The PDK used here is ASAP7 with modified .lib files: the timing, capacitance and power values were changed, while the .lef, .gds and wire RC files are unchanged. All results below are for the modified .lib, and differ from what the original PDK gives.

**src/rtl/dmem_pkg.sv**
```systemverilog
// Shared types and default widths for the DataMemory arbiter.
package dmem_pkg;

   localparam int unsigned DM_ADDRESS_DEF = 9;
   localparam int unsigned DATA_W_DEF     = 32;

   typedef enum logic [1:0] {ST_IDLE, ST_ACCESS, ST_RESP} dmem_state_e;

   typedef enum logic {GNT_CORE, GNT_DBG} dmem_gnt_e;

endpackage

```
**src/rtl/dmem_rr_arbiter.sv**
```systemverilog
// Two-way request arbiter: req[0] = core, req[1] = debug; one-hot grant when enabled.
module dmem_rr_arbiter
   import dmem_pkg::*;
#(
   parameter int unsigned PRIORITY = 0
) (
   input  logic [1:0] i_req,
   input  dmem_gnt_e  i_last_grant,
   input  logic       i_enable,
   output logic [1:0] o_gnt
);

   always_comb begin
      o_gnt = 2'b00;
      if (i_enable) begin
         unique case (i_req)
            2'b01: o_gnt = 2'b01;
            2'b10: o_gnt = 2'b10;
            2'b11: begin
               // Fixed priority favours core; round-robin favours whoever did not win last.
               if (PRIORITY != 0 || i_last_grant == GNT_DBG) o_gnt = 2'b01;
               else                                          o_gnt = 2'b10;
            end
            default: o_gnt = 2'b00;
         endcase
      end
   end

endmodule

```
**src/rtl/dmem_arbiter.sv**
```systemverilog
// Sequences core and debug requests onto the single DataMemory port, one transaction at a time.
module dmem_arbiter
   import dmem_pkg::*;
#(
   parameter int unsigned DM_ADDRESS = DM_ADDRESS_DEF,
   parameter int unsigned DATA_W     = DATA_W_DEF,
   parameter int unsigned PRIORITY   = 0
) (
   input  logic                  clk,
   input  logic                  rst_n,
   input  logic                  c_req_valid,
   output logic                  c_req_ready,
   input  logic                  c_req_we,
   input  logic [DM_ADDRESS-1:0] c_req_addr,
   input  logic [DATA_W-1:0]     c_req_wdata,
   output logic                  c_rsp_valid,
   input  logic                  c_rsp_ready,
   output logic [DATA_W-1:0]     c_rsp_rdata,
   input  logic                  d_req_valid,
   output logic                  d_req_ready,
   input  logic                  d_req_we,
   input  logic [DM_ADDRESS-1:0] d_req_addr,
   input  logic [DATA_W-1:0]     d_req_wdata,
   output logic                  d_rsp_valid,
   input  logic                  d_rsp_ready,
   output logic [DATA_W-1:0]     d_rsp_rdata,
   output logic                  mem_read,
   output logic                  mem_write,
   output logic [DM_ADDRESS-1:0] mem_a,
   output logic [DATA_W-1:0]     mem_wd,
   input  logic [DATA_W-1:0]     mem_rd
);

   dmem_state_e           r_state;
   dmem_state_e           w_state_d;
   dmem_gnt_e             r_gnt;
   logic                  r_we;
   logic [DM_ADDRESS-1:0] r_addr;
   logic [DATA_W-1:0]     r_wdata;
   logic [DATA_W-1:0]     r_rdata;
   logic [1:0]            w_gnt;
   logic                  w_hs;
   logic                  w_access;
   logic                  w_rsp_ready;

   // Ready is held off while reset is asserted so nothing is accepted on the reset edge.
   dmem_rr_arbiter #(
      .PRIORITY (PRIORITY)
   ) u_arb (
      .i_req        ({d_req_valid, c_req_valid}),
      .i_last_grant (r_gnt),
      .i_enable     ((r_state == ST_IDLE) && rst_n),
      .o_gnt        (w_gnt)
   );

   assign w_hs        = |w_gnt;
   assign c_req_ready = w_gnt[0];
   assign d_req_ready = w_gnt[1];
   assign w_access    = (r_state == ST_ACCESS);
   assign w_rsp_ready = (r_gnt == GNT_CORE) ? c_rsp_ready : d_rsp_ready;

   always_comb begin
      w_state_d = r_state;
      unique case (r_state)
         ST_IDLE:   if (w_hs) w_state_d = ST_ACCESS;
         ST_ACCESS: w_state_d = ST_RESP;
         ST_RESP:   if (w_rsp_ready) w_state_d = ST_IDLE;
         default:   w_state_d = ST_IDLE;
      endcase
   end

   always_ff @(posedge clk) begin
      if (!rst_n) r_state <= ST_IDLE;
      else        r_state <= w_state_d;
   end

   // r_gnt is both the in-flight grant id and the round-robin history.
   always_ff @(posedge clk) begin
      if (!rst_n) begin
         r_gnt   <= GNT_CORE;
         r_we    <= 1'b0;
         r_addr  <= '0;
         r_wdata <= '0;
         r_rdata <= '0;
      end else begin
         if (w_hs) begin
            r_gnt   <= w_gnt[1] ? GNT_DBG : GNT_CORE;
            r_we    <= w_gnt[1] ? d_req_we    : c_req_we;
            r_addr  <= w_gnt[1] ? d_req_addr  : c_req_addr;
            r_wdata <= w_gnt[1] ? d_req_wdata : c_req_wdata;
         end
         if (w_access) r_rdata <= r_we ? '0 : mem_rd;
      end
   end

   assign mem_read    = w_access & ~r_we;
   assign mem_write   = w_access & r_we;
   assign mem_a       = w_access ? r_addr : '0;
   assign mem_wd      = (w_access & r_we) ? r_wdata : '0;

   assign c_rsp_valid = (r_state == ST_RESP) && (r_gnt == GNT_CORE);
   assign d_rsp_valid = (r_state == ST_RESP) && (r_gnt == GNT_DBG);
   assign c_rsp_rdata = c_rsp_valid ? r_rdata : '0;
   assign d_rsp_rdata = d_rsp_valid ? r_rdata : '0;

endmodule

```
**config.mk**
```make
export PLATFORM = asap7
export DESIGN_NAME = dmem_arbiter
export DESIGN_NICKNAME = d
export VERILOG_FILES = /design/src/rtl/dmem_pkg.sv /design/src/rtl/dmem_rr_arbiter.sv /design/src/rtl/dmem_arbiter.sv
export SDC_FILE = /design/constraint.sdc
export NUM_CORES = 1
export LEC_CHECK = 0
export ABC_AREA = 1
export BUFFER_PORTS_ARGS = -buffer_cell BUFx2_ASAP7_75t_R
export CORE_MARGIN = 1.2
export CORE_UTILIZATION = 40
export CORNER = WC
export CTS_CLUSTER_SIZE = 40
export DETAILED_ROUTE_END_ITERATION = 7
export PLACE_DENSITY_LB_ADDON = 0.12
export SYNTH_ARGS = -nofsm -noshare
export SYNTH_HDL_FRONTEND = slang
export SYNTH_SLANG_ARGS = --single-unit
export WC_NLDM_LIB_FILES = /design/modified/asap7sc7p5t_AO_RVT_SS_nldm_211120.lib /design/modified/asap7sc7p5t_INVBUF_RVT_SS_nldm_220122.lib /design/modified/asap7sc7p5t_OA_RVT_SS_nldm_211120.lib /design/modified/asap7sc7p5t_SIMPLE_RVT_SS_nldm_211120.lib /design/modified/asap7sc7p5t_SEQ_RVT_SS_nldm_220123.lib
```
**constraint.sdc**
```tcl
# times in ps, capacitances in fF
create_clock -name clk -period 775 [get_ports clk]
set_clock_uncertainty 20 [all_clocks]
set_input_delay 38.75 -clock clk [delete_from_list [all_inputs] [get_ports clk]]
set_output_delay 38.75 -clock clk [all_outputs]
set_load 1 [all_outputs]
```
**asap7_excerpts/config.mk**
```make
# From asap7/config.mk (excerpt)
# A value set with ?= is a default, which the design's own settings replace.
export DONT_USE_CELLS          = *x1p*_ASAP7* *xp*_ASAP7*
export DONT_USE_CELLS          += SDF* ICG*
export PLACE_DENSITY ?= 0.60
export MIN_ROUTING_LAYER       ?= M2
export MIN_CLK_ROUTING_LAYER   ?= M4
export MAX_ROUTING_LAYER       ?= M7
```
**asap7_excerpts/tech.lef**
```lef
# From asap7/lef/asap7_tech_1x_201209.lef (excerpt)
LAYER M1
  TYPE ROUTING ;
  DIRECTION VERTICAL ;
  PITCH 0.036 ;
  WIDTH 0.018 ;
END M1
LAYER M2
  TYPE ROUTING ;
  DIRECTION HORIZONTAL ;
  WIDTH 0.018 ;
  PITCH 0.045 0.036 ;
END M2
LAYER M3
  TYPE ROUTING ;
  DIRECTION VERTICAL ;
  PITCH 0.036 ;
  WIDTH 0.018 ;
END M3
LAYER M4
  TYPE ROUTING ;
  DIRECTION HORIZONTAL ;
  PITCH 0.048 ;
  WIDTH 0.024 ;
END M4
LAYER M5
  TYPE ROUTING ;
  DIRECTION VERTICAL ;
  PITCH 0.048 ;
  WIDTH 0.024 ;
END M5
LAYER M6
  TYPE ROUTING ;
  DIRECTION HORIZONTAL ;
  PITCH 0.064 ;
  WIDTH 0.032 ;
END M6
LAYER M7
  TYPE ROUTING ;
  DIRECTION VERTICAL ;
  PITCH 0.064 ;
  WIDTH 0.032 ;
  TYPE ROUTING ;
  DIRECTION VERTICAL ;
END M7
# From asap7/lef/asap7sc7p5t_28_R_1x_220121a.lef (excerpt)
SITE asap7sc7p5t
  CLASS CORE ;
  SIZE 0.054 BY 0.270 ;
END asap7sc7p5t
```
**asap7_excerpts/setRC.tcl**
```tcl
# From asap7/setRC.tcl (excerpt)
# kohm/um and fF/um, for estimates until the routed wires are extracted.
set_layer_rc -layer M2 -resistance 4.62311E-02 -capacitance 1.84542E-01
set_layer_rc -layer M3 -resistance 3.63251E-02 -capacitance 1.53955E-01
set_layer_rc -layer M4 -resistance 2.03083E-02 -capacitance 1.89434E-01
set_layer_rc -layer M5 -resistance 1.93005E-02 -capacitance 1.71593E-01
set_layer_rc -layer M6 -resistance 1.18619E-02 -capacitance 1.76146E-01
set_layer_rc -layer M7 -resistance 1.25311E-02 -capacitance 1.47030E-01
set_wire_rc -signal -resistance 3.23151E-02 -capacitance 1.73323E-01
set_wire_rc -clock -resistance 5.13971E-02 -capacitance 1.44549E-01
```
**asap7_excerpts/modified/cells.lib**
```liberty
/* modified .lib (not the original values) */
/* An excerpt, not the whole library; the values are the modified ones that the flow read. It holds,
   for a selection of cell families, the type with the most instances after synthesis of run 1. It
   also covers part of the worst setup path after layout of run 1. Some of that path's arcs have
   their delay table, with only the index points near the path's slews and loads. Further tables are
   examples, with their first few index points only. Units and nominal conditions, the same in each
   file, are given once. Other cells, attributes and tables are omitted. */
/* /design/modified/asap7sc7p5t_AO_RVT_SS_nldm_211120.lib (modified) */
library (asap7sc7p5t_AO_RVT_SS_nldm_211120) {
  delay_model : table_lookup;
  capacitive_load_unit (1,ff);
  leakage_power_unit : "1pW";
  time_unit : "1ps";
  voltage_unit : "1V";
  nom_voltage : 0.63;
  lu_table_template (delay_template_7x7_x1) {
    variable_1 : input_net_transition;
    variable_2 : total_output_net_capacitance;
  }
  power_lut_template (power_template_7x7_x1) {
    variable_1 : input_transition_time;
    variable_2 : total_output_net_capacitance;
  }
  cell (AOI21x1_ASAP7_75t_R) {
    area : 0.11664;
    leakage_power () {
      value : 1881.12;
    }
    pin (Y) {
      direction : output;
      function : "(!A1 * !B) + (!A2 * !B)";
      max_capacitance : 23.04;
      timing () {
        related_pin : "A2";
        timing_sense : negative_unate;
        timing_type : combinational;
        cell_rise (delay_template_7x7_x1) {
          index_1 ("10, 20, 40");
          index_2 ("0.36, 0.72, 1.44");
          values ( \
            "10.7088, 12.5157, 16.0755", \
            "12.6465, 14.493, 18.0518", \
            "15.3702, 17.5884, 21.7118" \
          );
        }
      }
      internal_power () {
        related_pin : "B";
        when : "(!A1 * !A2)";
        rise_power (power_template_7x7_x1) {
          index_1 ("5, 10, 20");
          index_2 ("0.36, 0.72, 1.44");
          values ( \
            "0.351141, 0.355441, 0.359623", \
            "0.345089, 0.34737, 0.353288", \
            "0.338105, 0.340351, 0.342965" \
          );
        }
      }
    }
    pin (A1) {
      direction : input;
      capacitance : 0.905916;
    }
    pin (A2) {
      direction : input;
      capacitance : 0.77911;
    }
    pin (B) {
      direction : input;
      capacitance : 0.938388;
    }
  }
}
/* /design/modified/asap7sc7p5t_INVBUF_RVT_SS_nldm_220122.lib (modified) */
library (asap7sc7p5t_INVBUF_RVT_SS_nldm_211120) {
  lu_table_template (delay_template_7x7_x1) {
    variable_1 : input_net_transition;
    variable_2 : total_output_net_capacitance;
  }
  power_lut_template (power_template_7x7_x1) {
    variable_1 : input_transition_time;
    variable_2 : total_output_net_capacitance;
  }
  cell (BUFx2_ASAP7_75t_R) {
    area : 0.0729;
    leakage_power () {
      value : 1848.18;
    }
    pin (Y) {
      direction : output;
      function : "A";
      max_capacitance : 92.16;
      timing () {
        related_pin : "A";
        timing_sense : positive_unate;
        timing_type : combinational;
        cell_rise (delay_template_7x7_x1) {
          index_1 ("10, 20");
          index_2 ("1.44, 2.88");
          values ( \
            "29.7237, 35.7369", \
            "33.7836, 39.7426" \
          );
        }
      }
    }
    pin (A) {
      direction : input;
      capacitance : 0.491305;
    }
  }
  cell (BUFx6f_ASAP7_75t_R) {
    area : 0.1458;
    pin (Y) {
      direction : output;
      function : "A";
      max_capacitance : 184.32;
      timing () {
        related_pin : "A";
        timing_sense : positive_unate;
        timing_type : combinational;
        cell_rise (delay_template_7x7_x1) {
          index_1 ("160, 320");
          index_2 ("23.04, 46.08, 92.16");
          values ( \
            "89.435, 117.648, 173.673", \
            "110.63, 138.615, 194.567" \
          );
        }
      }
    }
    pin (A) {
      direction : input;
      capacitance : 1.08566;
    }
  }
  cell (INVx1_ASAP7_75t_R) {
    area : 0.04374;
    leakage_power () {
      value : 657.657;
    }
    pin (Y) {
      direction : output;
      function : "!A";
      max_capacitance : 46.08;
      timing () {
        related_pin : "A";
        timing_sense : negative_unate;
        timing_type : combinational;
        cell_fall (delay_template_7x7_x1) {
          index_1 ("20, 40, 80, 160");
          index_2 ("1.44, 2.88, 5.76");
          values ( \
            "15.1916, 21.3477, 33.633", \
            "20.7095, 28.0933, 40.3678", \
            "28.3843, 38.7445, 53.9827", \
            "38.6054, 52.8813, 74.5115" \
          );
        }
      }
      internal_power () {
        related_pin : "A";
        rise_power (power_template_7x7_x1) {
          index_1 ("5, 10");
          index_2 ("0.72, 1.44");
          values ( \
            "0.133271, 0.135328", \
            "0.129461, 0.132394" \
          );
        }
      }
    }
    pin (A) {
      direction : input;
      capacitance : 0.532465;
    }
  }
}
/* /design/modified/asap7sc7p5t_SIMPLE_RVT_SS_nldm_211120.lib (modified) */
library (asap7sc7p5t_SIMPLE_RVT_SS_nldm_211120) {
  lu_table_template (delay_template_7x7_x1) {
    variable_1 : input_net_transition;
    variable_2 : total_output_net_capacitance;
  }
  cell (AND2x2_ASAP7_75t_R) {
    area : 0.08748;
    leakage_power () {
      value : 2122.95;
    }
    pin (Y) {
      direction : output;
      function : "(A * B)";
      max_capacitance : 92.16;
      timing () {
        related_pin : "A";
        timing_sense : positive_unate;
        timing_type : combinational;
        cell_rise (delay_template_7x7_x1) {
          index_1 ("160, 320");
          index_2 ("1.44, 2.88");
          values ( \
            "39.9266, 44.3254", \
            "50.0956, 54.9001" \
          );
        }
      }
    }
    pin (A) {
      direction : input;
      capacitance : 0.469871;
    }
    pin (B) {
      direction : input;
      capacitance : 0.514907;
    }
  }
  cell (NAND3x1_ASAP7_75t_R) {
    area : 0.16038;
    leakage_power () {
      value : 1984.97;
    }
    pin (Y) {
      direction : output;
      function : "(!A) + (!B) + (!C)";
      max_capacitance : 46.08;
      timing () {
        related_pin : "A";
        timing_sense : negative_unate;
        timing_type : combinational;
        cell_rise (delay_template_7x7_x1) {
          index_1 ("5, 10");
          index_2 ("0.72, 1.44, 2.88");
          values ( \
            "13.6667, 18.5385, 27.558", \
            "15.0717, 19.8603, 29.1605" \
          );
        }
      }
    }
    pin (A) {
      direction : input;
      capacitance : 1.33788;
    }
    pin (B) {
      direction : input;
      capacitance : 1.29993;
    }
    pin (C) {
      direction : input;
      capacitance : 1.2424;
    }
  }
  cell (NOR2x1_ASAP7_75t_R) {
    area : 0.08748;
    leakage_power () {
      value : 2137;
    }
    pin (Y) {
      direction : output;
      function : "(!A * !B)";
      max_capacitance : 46.08;
      timing () {
        related_pin : "A";
        timing_sense : negative_unate;
        timing_type : combinational;
        cell_rise (delay_template_7x7_x1) {
          index_1 ("5, 10, 20");
          index_2 ("0.72, 1.44");
          values ( \
            "13.5264, 18.037", \
            "15.1095, 19.6536", \
            "17.8501, 22.4281" \
          );
        }
      }
    }
    pin (A) {
      direction : input;
      capacitance : 0.723958;
    }
    pin (B) {
      direction : input;
      capacitance : 0.735854;
    }
  }
}
/* /design/modified/asap7sc7p5t_SEQ_RVT_SS_nldm_220123.lib (modified) */
library (asap7sc7p5t_SEQ_RVT_SS_nldm_220123) {
  lu_table_template (delay_template_7x7) {
    variable_1 : input_net_transition;
    variable_2 : total_output_net_capacitance;
  }
  power_lut_template (passive_power_template_7x1) {
    variable_1 : input_transition_time;
  }
  cell (DFFHQNx1_ASAP7_75t_R) {
    area : 0.2916;
    leakage_power () {
      value : 4501.98;
    }
    pin (QN) {
      direction : output;
      function : "IQN";
      max_capacitance : 46.08;
      timing () {
        related_pin : "CLK";
        timing_sense : non_unate;
        timing_type : rising_edge;
        cell_rise (delay_template_7x7) {
          index_1 ("20, 40, 80");
          index_2 ("0.72, 1.44, 2.88, 5.76");
          values ( \
            "88.513, 97.594, 112.485, 137.613", \
            "96.6036, 105.684, 120.574, 145.698", \
            "108.897, 118.012, 132.906, 158.032" \
          );
        }
      }
    }
    pin (CLK) {
      direction : input;
      capacitance : 0.397508;
      internal_power () {
        when : "(!D * !QN)";
        fall_power (passive_power_template_7x1) {
          index_1 ("5, 10");
          values ( \
            "0.726596, 0.72321" \
          );
        }
      }
    }
    pin (D) {
      direction : input;
      capacitance : 0.467006;
    }
    ff (IQN,IQNN) {
      clocked_on : "CLK";
      next_state : "!D";
    }
  }
}
```
(results with the modified .lib)
**Word level (Yosys, flattened, before mapping)**

Cells that the tools add are included.

- Bits in latches: 0
- RAM bits: 0
- Register bits: 77
- Bits in read-only memories: 0
- Memories: 0

- Div/mod/pow operators: 0
- Eq/ne operators: 7
- Multiply operators: 0
- Add/subtract/negate cells: 0
- Bitwise logic cells: 4
- Order comparisons: 0
- Shifts and indexed selects: 0
- Reduce and logical (&&, ||, !) cells: 6
- Muxes and demuxes: 16

Operators by type and width:

| cell | count |
|---|---|
| $mux 32 | 5 |
| $mux 9 | 2 |
| $pmux 2 s3 | 2 |
| $mux 2 | 4 |
| $eq 2x2->1 const B | 3 |
| $eq 2x1->1 const B | 2 |
| $ne 2x2->1 const B | 2 |
| $logic_and 1x1->1 | 3 |
| $mux 1 | 3 |
| $and 1x1->1 | 2 |
| $logic_not 2->1 | 1 |
| $not 1->1 | 2 |
| $reduce_and 2->1 | 1 |
| $reduce_or 2->1 | 1 |

**Logic depth before layout (Yosys ltp)**

Gate-level depths: netlist of run 1.

- Depth in word-level cells: 6
- Depth in mapped cells: 10

**Modules after synthesis**

Synthesis of run 1 repeated with hierarchy kept, for this count alone.

- Cell total of the unflattened synthesis: 588
- Area, all modules: 68.234 um^2

By module, submodules not included:

| module | area an instance (um^2) | times used | seq. area each (um^2) | cells each |
|---|---|---|---|---|
| dmem_arbiter | 67.622 | 1 | 22.453 | 582 |
| dmem_rr_arbiter | 0.612 | 1 | 0.000 | 6 |

**Least setup slack after synthesis of run 1**

No wires, ideal clock.

- Kind: register to register
- Start: register r_state[0]
- End: register r_wdata[12]
- Stages on the path, launching flop included: 9
- Arrival time: 326.0 ps
- Library setup time: 35.7 ps
- Setup slack: 393.3 ps
- Path buffers: 3
- Path through: DFFHQNx1 AND3x1 BUFx3 BUFx6f BUFx6f NAND3x1 AOI21x1 INVx1 AOI21x1

- Word-level cells in the longest chain between the ends: 4
- Elaborated cells between the ends (all ways): 5
- Classes of those cells: mux: 2; reduce/logical: 3

RTL lines:

| element | line | text |
|---|---|---|
| start: declaration | dmem_arbiter.sv:34 | `dmem_state_e r_state;` |
| start signal: assignment | dmem_arbiter.sv:74 | `else r_state <= w_state_d;` |
| $logic_not 2->1 * | dmem_arbiter.sv:52 | `.i_enable ((r_state == ST_IDLE) && rst_n),` |
| $logic_and 1x1->1 * | dmem_arbiter.sv:52 |  |
| $mux 2 * | dmem_rr_arbiter.sv:15 | `if (i_enable) begin` |
| $mux 32 / $reduce_or 2->1 (equally long branches) | dmem_arbiter.sv:90, dmem_arbiter.sv:56 |  |
| end signal: assignment | dmem_arbiter.sv:90 | `r_wdata <= w_gnt[1] ? d_req_wdata : c_req_wdata;` |
| end: declaration | dmem_arbiter.sv:39 | `logic [DATA_W-1:0] r_wdata;` |

Every way passes the cells marked *; elsewhere a longest branch is shown, timed or not.
A chain may end at the register's enable or synchronous reset.

**Worst setup path in the final report of run 1**

- Start: register r_gnt
- End: output port d_req_ready

- Word-level cells in the longest chain between the ends: 3

RTL lines:

| element | line | text |
|---|---|---|
| start: declaration | dmem_arbiter.sv:36 | `dmem_gnt_e r_gnt;` |
| start signal: assignment | dmem_arbiter.sv:87 | `r_gnt <= w_gnt[1] ? GNT_DBG : GNT_CORE;` |
| $mux 2 | dmem_rr_arbiter.sv:21 | `if (PRIORITY != 0 \|\| i_last_grant == GNT_DBG) o_gnt = 2'b01;` |
| $pmux 2 s3 | dmem_rr_arbiter.sv:16 | `unique case (i_req)` |
| $mux 2 | dmem_rr_arbiter.sv:15 |  |
| end: declaration | dmem_arbiter.sv:20 | `output logic d_req_ready,` |

No other way between the ends.

**The excerpt's cells in the synthesized netlist of run 1**

Instances and area:

| library cell | count | area of all instances (um^2) |
|---|---|---|
| INVx1 | 246 | 10.760 |
| AOI21x1 | 130 | 15.163 |
| NOR2x1 | 85 | 7.436 |
| DFFHQNx1 | 77 | 22.453 |
| AND2x2 | 65 | 5.686 |
| NAND3x1 | 43 | 6.896 |
| BUFx2 | 31 | 2.260 |
| BUFx6f | 11 | 1.604 |
| other types (6) | 88 | 9.637 |
| total | 776 | 81.896 |

**Slew, load and delay along the final worst setup path of run 1**

Loads are pin plus wire capacitance. Wire resistance can move a delay away from a plain table lookup.

- Kind: register to output
- Launch clock arrival: 103.4 ps

Arcs:

| library cell | timing arc | edge in and out | wire delay to the input (ps) | input transition (ps) | load (fF) | arc delay (ps) |
|---|---|---|---|---|---|---|
| DFFHQNx1 | CLK to QN | rise to rise | 0.0 | 37.1 | 2.09 | 111.2 |
| INVx1 | A to Y | rise to fall | 0.1 | 57.6 | 2.01 | 27.5 |
| AOI21x1 | A2 to Y | fall to rise | 0.1 | 30.3 | 1.23 | 18.8 |
| BUFx3 | A to Y | rise to rise | 0.1 | 23.6 | 37.06 | 112.0 |
| BUFx6f | A to Y | rise to rise | 18.4 | 228.7 | 65.35 | 130.1 |
| AND2x2 | A to Y | rise to rise | 33.3 | 228.2 | 1.64 | 44.9 |
| BUFx2 | A to Y | rise to rise | 0.0 | 19.0 | 1.30 | 32.8 |

- Arrival time: 632.7 ps
- Data required time: 716.2 ps
- Setup slack: 83.5 ps

(results with the modified .lib)
==> results of run 1 <==
==> where the power goes <==
part	switching (uW)	internal (uW)	total [uW]
sequential	3.50	167	170
clock	30.0	35.2	65.2
combinational	52.7	55.7	110
==> worst min-delay path: stages <==
cell     delay (ps)
BUFx2            26
BUFx2            30
BUFx2            31
AOI22x1          10
BUFx2            26
NOR2x1           11
==> placed cells by master, fill, tap and decap left out <==
cell type    n
BUFx3        8
NAND2x1      1
BUFx10       2
NAND3x1     43
INVx2        1
AOI21x1    130
AOI22x1     33
AND2x2      65
INVx3        4
BUFx8        2
BUFx4        9
BUFx6f       2
AND3x1      38
INVx1      244
BUFx2      505
DFFHQNx1    77
NOR2x1      85
==> layer usage <==
layer,vias to the layer above,track usage,part of all wire
M6,0,0,0
M5,0,0.0362,0.058
M3,357,0.172,0.46
M1,3240,-,-
M4,129,0.0349,0.086
M7,-,0,0
M2,3778,0.194,0.40
==> final timing paths <==
path                     from          end  slack [ps]  depth (start not counted)
setup reg to reg        r_gnt   r_wdata[4]         131                         10
hold / removal     mem_rd[19]  r_rdata[19]          16                          6
setup / recovery        r_gnt  d_req_ready          84                          6
hold reg to reg   r_wdata[18]  r_wdata[18]          90                          3
==> state kept, by name (all words and copies together) (netlist names) <==
name,flops
r_wdata,32
r_gnt,1
r_rdata,32
r_state,2
r_addr,9
r_we,1
==> through the flow <==
stage	cells	area [um2]	hold slack (ps)	utilization
4_1_cts	1298	115	-41.5	0.576
3_5_place_dp	1065	97.7	49.0	0.488
6_report	1353	119	15.9	0.597
3_3_place_gp	1065	97.7	48.8	0.488
5_1_grt	1353	119	8.92	0.597
2_1_floorplan	776	81.9	18.1	-
==> repair_timing <==
action	4_1_cts	5_1_grt
setup buffers	0	0
gates resized for setup	0	0
hold buffers	217	55
hold endpoints to repair	76	15
==> cells by family (layout without fill, tap and decap cells) <==
logic type / Yosys count / after routing / synth area share
buf+inv: 304 / 777 / 0.196
simple gates: 232 / 232 / 0.286
compound gates: 163 / 163 / 0.244
flops: 77 / 77 / 0.274
==> final cells by class <==
cell class	instances	share of cell area
clock buffer	14	0.0147
timing repair buffer	514	0.316
multi-input combinational	395	0.364
sequential	77	0.188
tap	104	0.0254
clock inverter	2	0.00122
inverter	247	0.0911
==> metrics, run 1 <==
Req. time, crit path=716 ps; first-pass GRT wire length=3290 um; nature of the critical path startpoint=flop; critical path class=flop to primary output; Root Buffer=BUFx4; buffers added on ports=232; total negative setup slack=0 ps; core box area=200 um2; CTS tree=built; GP Congestion=0.532; via count=7,504; hpwl dp=1410 um; CP max stage cell=BUFx6f; library cells used by synthesis=14; PD cells=2890 nW/um2; area occupied by multi-input gates=43.4 um2; Area Overhead vs Synth=45.8%; WL/cell=1.52 um; ANT nets after route=0; drt drc=0; Total Routing Usage GR=0.0893; Top Ports=233; Yosys reg bits=77; family with the most delay on the worst path=buffers and inverters; CP Capture Type=primary output; Reg clk slew, reported paths=39 ps; Worst Path Arrival=633 ps; Final Hold Violating Endpoints=0; Initial Utilization=0.409; Syn Area/Cell=0.106 um2; status=complete, no violations; WP buf/inv=4; H-tree depth=3; Sink Count=77; crit path max fanout=55; Overflow after GRT=0; Post-Syn Area=81.9 um2; fin crit period=691 ps; Clock Path Buffers=2; max-slew violations=0; worst relative slew slack=0.178; routed wl M4=177 um; Setup WS post-layout=83.5 ps; vias in the first global route=7,168; pre-CTS WS=217 ps; Ys Warns=1; final period utilization=0.892; share of cells above drive strength 1=0.479; FF/Latch Area=22.5 um2; RSZ-0062 raised after global routing=false; row cnt=52; fmax=1450 MHz; MaxCap Viol Count=0; die width=16.7 um; die area=279 um2; top cell type's share of synthesized area=0.274; asr flop ratio synth=0; vias per inst=5.55; # diodes=0; CP max stage delay=130 ps; Syn Inst Count=776; endpoints failing setup=0; Critical Path, Cell by Cell=INVx1, AOI21x1, BUFx3, BUFx6f, AND2x2, BUFx2; Total Power=345 uW; Synthesized Nets=898; ys flop type=DFFHQNx1; CTS buffer count=9; Slew @ Worst Pin=263 ps; leading area contributor after synthesis=DFFHQNx1; Final nets=1,366; worst IR drop on VDD=1010 uV; M2 WL=816 um; Initial DRC Count=103; # fillers=1,244; most frequent cell after synthesis=INVx1; clock insertion delay at the later pin of the skew report=104 ps; routed length on M3=937 um; drt first pass iters=3; pin count of the biggest net entering global routing=56; static leakage=1.75 uW; top cells by area, synth=DFFHQNx1 27%, AOI21x1 19%, INVx1 13%; wirelength, routed=2050 um; worst hold path class=primary input to flop; sequential share of the synthesized area=0.274; Synth top cells by count=246 x INVx1, 130 x AOI21x1, 85 x NOR2x1; height of the die=16.7 um
No activity file was read; power rests on OpenSTA's default activity.
==> run 2: changes to the inputs <==
--- a/config.mk
+++ b/config.mk
@@ -8,8 +8,9 @@
 export ABC_AREA = 1
 export BUFFER_PORTS_ARGS = -buffer_cell BUFx2_ASAP7_75t_R
 export CORE_MARGIN = 1.2
-export CORE_UTILIZATION = 40
+export CORE_UTILIZATION = 42
 export CORNER = WC
+export CTS_BUF_LIST = BUFx4_ASAP7_75t_R BUFx8_ASAP7_75t_R BUFx16f_ASAP7_75t_R
 export CTS_CLUSTER_SIZE = 40
 export DETAILED_ROUTE_END_ITERATION = 7
 export PLACE_DENSITY_LB_ADDON = 0.12
(results with the modified .lib)
==> run 2 against run 1 <==
Critical path depth is the same. Final cell count increased by 0.15%. Register-to-register slack better by 17 ps. Final area hardly changed. Clock power shrank 14%. Combinational power barely moved. Largest power group unchanged.
==> metrics, run 2 (synthesized netlist as in run 1, its figures left out) <==
status=complete, no violations; # diodes=0 (unchanged); CP max stage cell=BUFx6f; fmax=1500 MHz (+3.9%); total negative setup slack=0 ps (unchanged); hpwl dp=1370 um (-2.9%); critical path class=flop to primary output; crit path max fanout=57 (+3.6%); MaxCap Viol Count=0 (unchanged); Area Overhead vs Synth=45.8% (about the same); drt drc=0 (unchanged); final core utilization=0.625 (+0.0284); pin count of the biggest net entering global routing=59 (+5.4%); die width=16.4 um (-2.1%); post-route cell area=119 um2 (about the same); Total Routing Usage GR=0.0917 (+0.00242); GP Congestion=0.556 (+4.5%); WP buf/inv=4 (unchanged); Sink Count=77 (unchanged); Worst Path Arrival=607 ps (-26 ps); most common cell after layout, fill and taps aside=BUFx2; CTS tree=built; RSZ-0062 raised after global routing=false; endpoints failing setup=0 (unchanged); # fillers=1,142 (-8.2%); share of cells above drive strength 1=0.480 (+0.00166); CTS buffer count=9 (unchanged); worst reg-to-reg path cell count=10 (unchanged); PD cells=2820 nW/um2 (-2.7%); Initial DRC Count=126 (+22%); via count=7,400 (-1.4%); nature of the critical path startpoint=flop; WL/cell=1.51 um (-0.29%); Slew @ Worst Pin=275 ps (+11.5 ps); vias per inst=5.46 (-1.5%); placed cell count=1,064 (-0.094%); Top Ports=233 (unchanged); vias in the first global route=6,887 (-3.9%); row cnt=51 (-1.9%); Root Buffer=BUFx4; number of cells on the critical path=6 (unchanged); fin crit period=665 ps (-26.2 ps); worst hold path depth=6 (unchanged); CP max stage delay=128 ps (-2 ps); family with the most delay on the worst path=buffers and inverters; core box area=191 um2 (-4.5%); Critical Path, Cell by Cell=INVx1, AOI21x1, BUFx3, BUFx6f, AND2x2, BUFx2; Fin Hold WS=16.6 ps (+0.747 ps); height of the die=16.4 um (-2.1%); Clock Path Buffers=2 (unchanged); wirelength, routed=2050 um (-0.15%); Post-CTS Resized=0 (unchanged); Initial Utilization=0.429 (+0.0194); static leakage=1.75 uW (+0.12%); Overflow after GRT=0 (unchanged); worst IR drop on VDD=1010 uV (+0.19%); Reg clk slew, reported paths=39 ps (about the same); Layout Cells excl Fill=1,355 (+0.15%); area post-placement=97.8 um2 (about the same); Final nets=1,371 (+0.37%); H-tree depth=3 (unchanged); die area=268 um2 (-4.1%); final period utilization=0.858 (-0.0338); worst hold path class=primary input to flop; max-slew violations=0 (unchanged); drt first pass iters=4 (+1); clock insertion delay at the later pin of the skew report=103 ps (about the same); most frequent cells in the layout=508 x BUFx2, 244 x INVx1, 130 x AOI21x1; buffers added on ports=232 (unchanged); largest registers=r_rdata (32), r_wdata (32), r_addr (9); CP Capture Type=primary output; area occupied by multi-input gates=43.4 um2 (unchanged); Final Hold Violating Endpoints=0 (unchanged); first-pass GRT wire length=3230 um (-1.8%); Req. time, crit path=716 ps (about the same); FF/Latch Area=22.5 um2 (unchanged); worst relative slew slack=0.142 (-0.0359); ANT nets after route=0 (unchanged)
-- run 2: cell count changes in the layout (fill, tap and decap cells not counted), sizes merged --
cell / change
INV: +2
BUF: +2
-- run 2: final timing paths --
kind,slack [ps],from,endpoint
worst max-delay path,110,r_gnt,d_req_ready
worst min-delay path,17,mem_rd[23],r_rdata[23]
worst max register to register,148,r_gnt,r_wdata[4]
worst min register to register,90,r_wdata[4],r_wdata[4]
-- run 2: timing repair --
| item | 4_1_cts | 5_1_grt |
|---|---|---|
| endpoints found under the hold margin | 77 | 16 |
| hold buffers | 217 | 59 |
| setup buffers | 0 | 0 |
-- run 2: layout make-up --
cell class	instances	share of cell area
Multi-Input combinational cell	395	0.363
Timing Repair Buffer	519	0.320
Sequential cell	77	0.188
Inverter	247	0.0911
Tap cell	102	0.0249
Clock buffer	11	0.0106
Clock inverter	4	0.00232
-- run 2: layer usage --
layer	vias up	global-route usage	routed length [um]
M1	3249	-	-
M2	3686	0.204	809
M3	350	0.171	906
M4	115	0.0365	207
M5	0	0.0379	124
M6	0	0	0
M7	-	0	0
-- run 2: worst register-to-register path, stage delays in order, from the launching register on --
cell,delay (ps)
DFFHQNx1,113
INVx1,29
AOI21x1,20
BUFx3,108
BUFx6f,130
NAND3x1,72
AOI21x1,19
BUFx2,38
INVx1,9
BUFx2,31
AOI21x1,12
-- run 2: power by group --
part	switching, uW	total [uW]	internal [uW]
Sequential	3.48	170	167
Combinational	52.7	110	56.1
Clock	29.4	55.8	26.3
-- run 2: per-stage QoR --
stage	setup slack, ps	total power, uW
6_report	110	336
5_1_grt	79.9	347
4_1_cts	102	333
3_5_place_dp	225	262
3_3_place_gp	229	262
2_1_floorplan	393	249
==> run 3: changes to the inputs <==
--- a/config.mk
+++ b/config.mk
@@ -6,7 +6,7 @@
 export NUM_CORES = 1
 export LEC_CHECK = 0
 export ABC_AREA = 1
-export BUFFER_PORTS_ARGS = -buffer_cell BUFx2_ASAP7_75t_R
+export BUFFER_PORTS_ARGS = -buffer_cell BUFx4_ASAP7_75t_R
 export CORE_MARGIN = 1.2
 export CORE_UTILIZATION = 42
 export CORNER = WC
(results with the modified .lib)
==> run 3 against run 2 <==
Global-route usage rose by 0.26 points. Sequential share of layout area shrank 0.35 points. First-iteration DRC count up 1.6%. Core utilization increased by 1.2 points. Via count down 2.7%. Flip-flop and latch count stayed put. Register-to-register slack better by 39 ps. Critical endpoint is now r_wdata[12]. Total power decreased by 0.25%. Die area is the same.
==> metrics, run 3 (synthesized netlist as in run 1, its figures left out) <==
WL/cell=1.61 um (+6.5%); Overflow after GRT=0 (unchanged); FF/Latch Area=22.5 um2 (unchanged); Net Sw Frac=0.257 (+0.00231); Final Hold Violating Endpoints=0 (unchanged); die width=16.4 um (unchanged); Worst Path Arrival=647 ps (+41 ps); capturing point of the worst reg2reg path=r_wdata[12]; critical path class=flop to flop; combinational share of power=0.327 (about the same); Setup WS post-layout=187 ps (+77.3 ps); crit path max fanout=61 (+7.0%); Final nets=1,310 (-4.4%); most frequent cells in the layout=244 x INVx1, 241 x BUFx4, 213 x BUFx2; vias per inst=5.56 (+1.8%); # diodes=0 (unchanged); Total Power=335 uW (-0.25%); vias in the first global route=6,894 (+0.10%); Reg power frac=0.507 (about the same); Total Routing Usage GR=0.0943 (+0.00262); MaxCap Viol Count=0 (unchanged); sw power=86.1 uW (+0.66%); height of the die=16.4 um (unchanged); worst r2r src=r_gnt; status=complete, no violations; # fillers=1,124 (-1.6%); worst hold path depth=8 (+2); max-slew violations=0 (unchanged); total negative setup slack=0 ps (unchanged); row cnt=51 (unchanged); Clock Path Buffers=2 (unchanged); Area Overhead vs Synth=48.6%; Sink Count=77 (unchanged); CP Capture Type=flop; area occupied by multi-input gates=43.4 um2 (unchanged); first-pass GRT wire length=3290 um (+1.7%); wirelength, routed=2080 um (+1.8%); Clk pwr share=0.166 (about the same); M2 WL=849 um (+4.9%); final period utilization=0.759 (-0.0997); worst reg-to-reg path cell count=9 (-1); endpoints failing setup=0 (unchanged); via count=7,202 (-2.7%); most common cell after layout, fill and taps aside=INVx1; Req. time, crit path=834 ps (+118 ps); nature of the critical path startpoint=flop; Initial DRC Count=128 (+1.6%); buffers added on ports=232 (unchanged); die area=268 um2 (unchanged); drt first pass iters=4 (unchanged); fin crit period=588 ps (-77.3 ps); post-CTS setup buffers=0 (unchanged); Hold Crit Start=c_req_wdata[28]; pre-CTS WS=227 ps (+2.14 ps); routed wl M4=198 um (-4.3%); worst hold path class=primary input to flop; drt drc=0 (unchanged); share of cells above drive strength 1=0.454 (-0.0261); worst IR drop on VDD=899 uV (-11%); H-tree depth=3 (unchanged); static leakage=1.96 uW (+12%); core box area=191 um2 (unchanged); worst relative slew slack=0.210 (+0.0685); CTS tree=built; pin count of the biggest net entering global routing=62 (+5.1%); clock insertion delay at the later pin of the skew report=106 ps (+2 ps); Min-Delay Endpoint=r_wdata[28]; Top Ports=233 (unchanged); Slew @ Worst Pin=253 ps (-21.9 ps); Reg clk slew, reported paths=42 ps (+2 ps); R2R Setup Slk=187 ps (+39 ps); Root Buffer=BUFx4; largest registers=r_rdata (32), r_wdata (32), r_addr (9); hpwl dp=1420 um (+3.4%); ANT nets after route=0 (unchanged); Int Power=247 uW (-0.65%); PD cells=2760 nW/um2 (-2.1%); fmax=1700 MHz (+13%); routed length on M3=917 um (+1.2%); RSZ-0062 raised after global routing=false; Initial Utilization=0.429 (unchanged); GP Congestion=0.545 (-2.1%); CTS buffer count=9 (unchanged)
## run 3: changes by cell type in the layout (fill, tap and decap cells not counted)
cell,delta
BUFx2,-295
BUFx4,+232
BUFx3,+3
BUFx6f,-1
BUFx8,-1
INVx2,+1
INVx3,-1
INVx4,+1
INVx5,+1
## run 3: area by class of cell
cell class	instances	area share
Clock buffer	10	0.00898
Multi-Input combinational cell	395	0.357
Timing Repair Buffer	458	0.332
Inverter	247	0.0894
Clock inverter	6	0.00371
Sequential cell	77	0.184
Tap cell	102	0.0244
## run 3: routing by layer
layer  global-route usage  share of wire
M5                 0.0387          0.058
M6                      0              0
M2                  0.214           0.41
M4                 0.0359          0.095
M3                  0.175           0.44
M7                      0              0
## run 3: how the worst max path moves through the flow
stage | startpoint | end | slack (ps) | depth (start not counted)
3_5_place_dp | r_gnt | r_wdata[19] | 227 | 8
5_1_grt | r_gnt | r_wdata[17] | 161 | 9
6_report | r_gnt | r_wdata[12] | 187 | 9
4_1_cts | r_state[1] | d_rsp_rdata[7] | 188 | 5
3_3_place_gp | r_gnt | r_wdata[18] | 232 | 8
2_1_floorplan | r_state[0] | r_wdata[12] | 393 | 8
## run 3: stage by stage
step	hold slack (ps)	std cells	instance area, um2	utilization
final	4.72	1295	122	0.637
after global routing	0.185	1295	122	0.637
after CTS	0.469	1284	121	0.633
after detailed placement	62.0	1066	105	0.548
after global placement	61.9	1066	105	0.548
after floorplan	18.1	776	81.9	-
## run 3: critical path: stages, from the launching register on
cell      delay, ps
DFFHQNx1        113
INVx1            28
AOI21x1          21
BUFx6f          110
BUFx3           141
NAND3x1          29
AOI21x1          17
BUFx2            37
INVx1            10
AOI21x1          12
## run 3: power by group through the flow
stage	Sequential, uW	Combinational, uW	Clock (uW)
after global routing	170	116	60.0
after floorplan	176	72.8	0
after detailed placement	177	92.1	0
after global placement	177	92.0	0
final	170	110	55.6
after CTS	170	109	56.7
## run 3: what timing repair did
item	CTS	global route
hold buffers	202	11
resized for setup	0	0
hold endpoints to repair	76	11
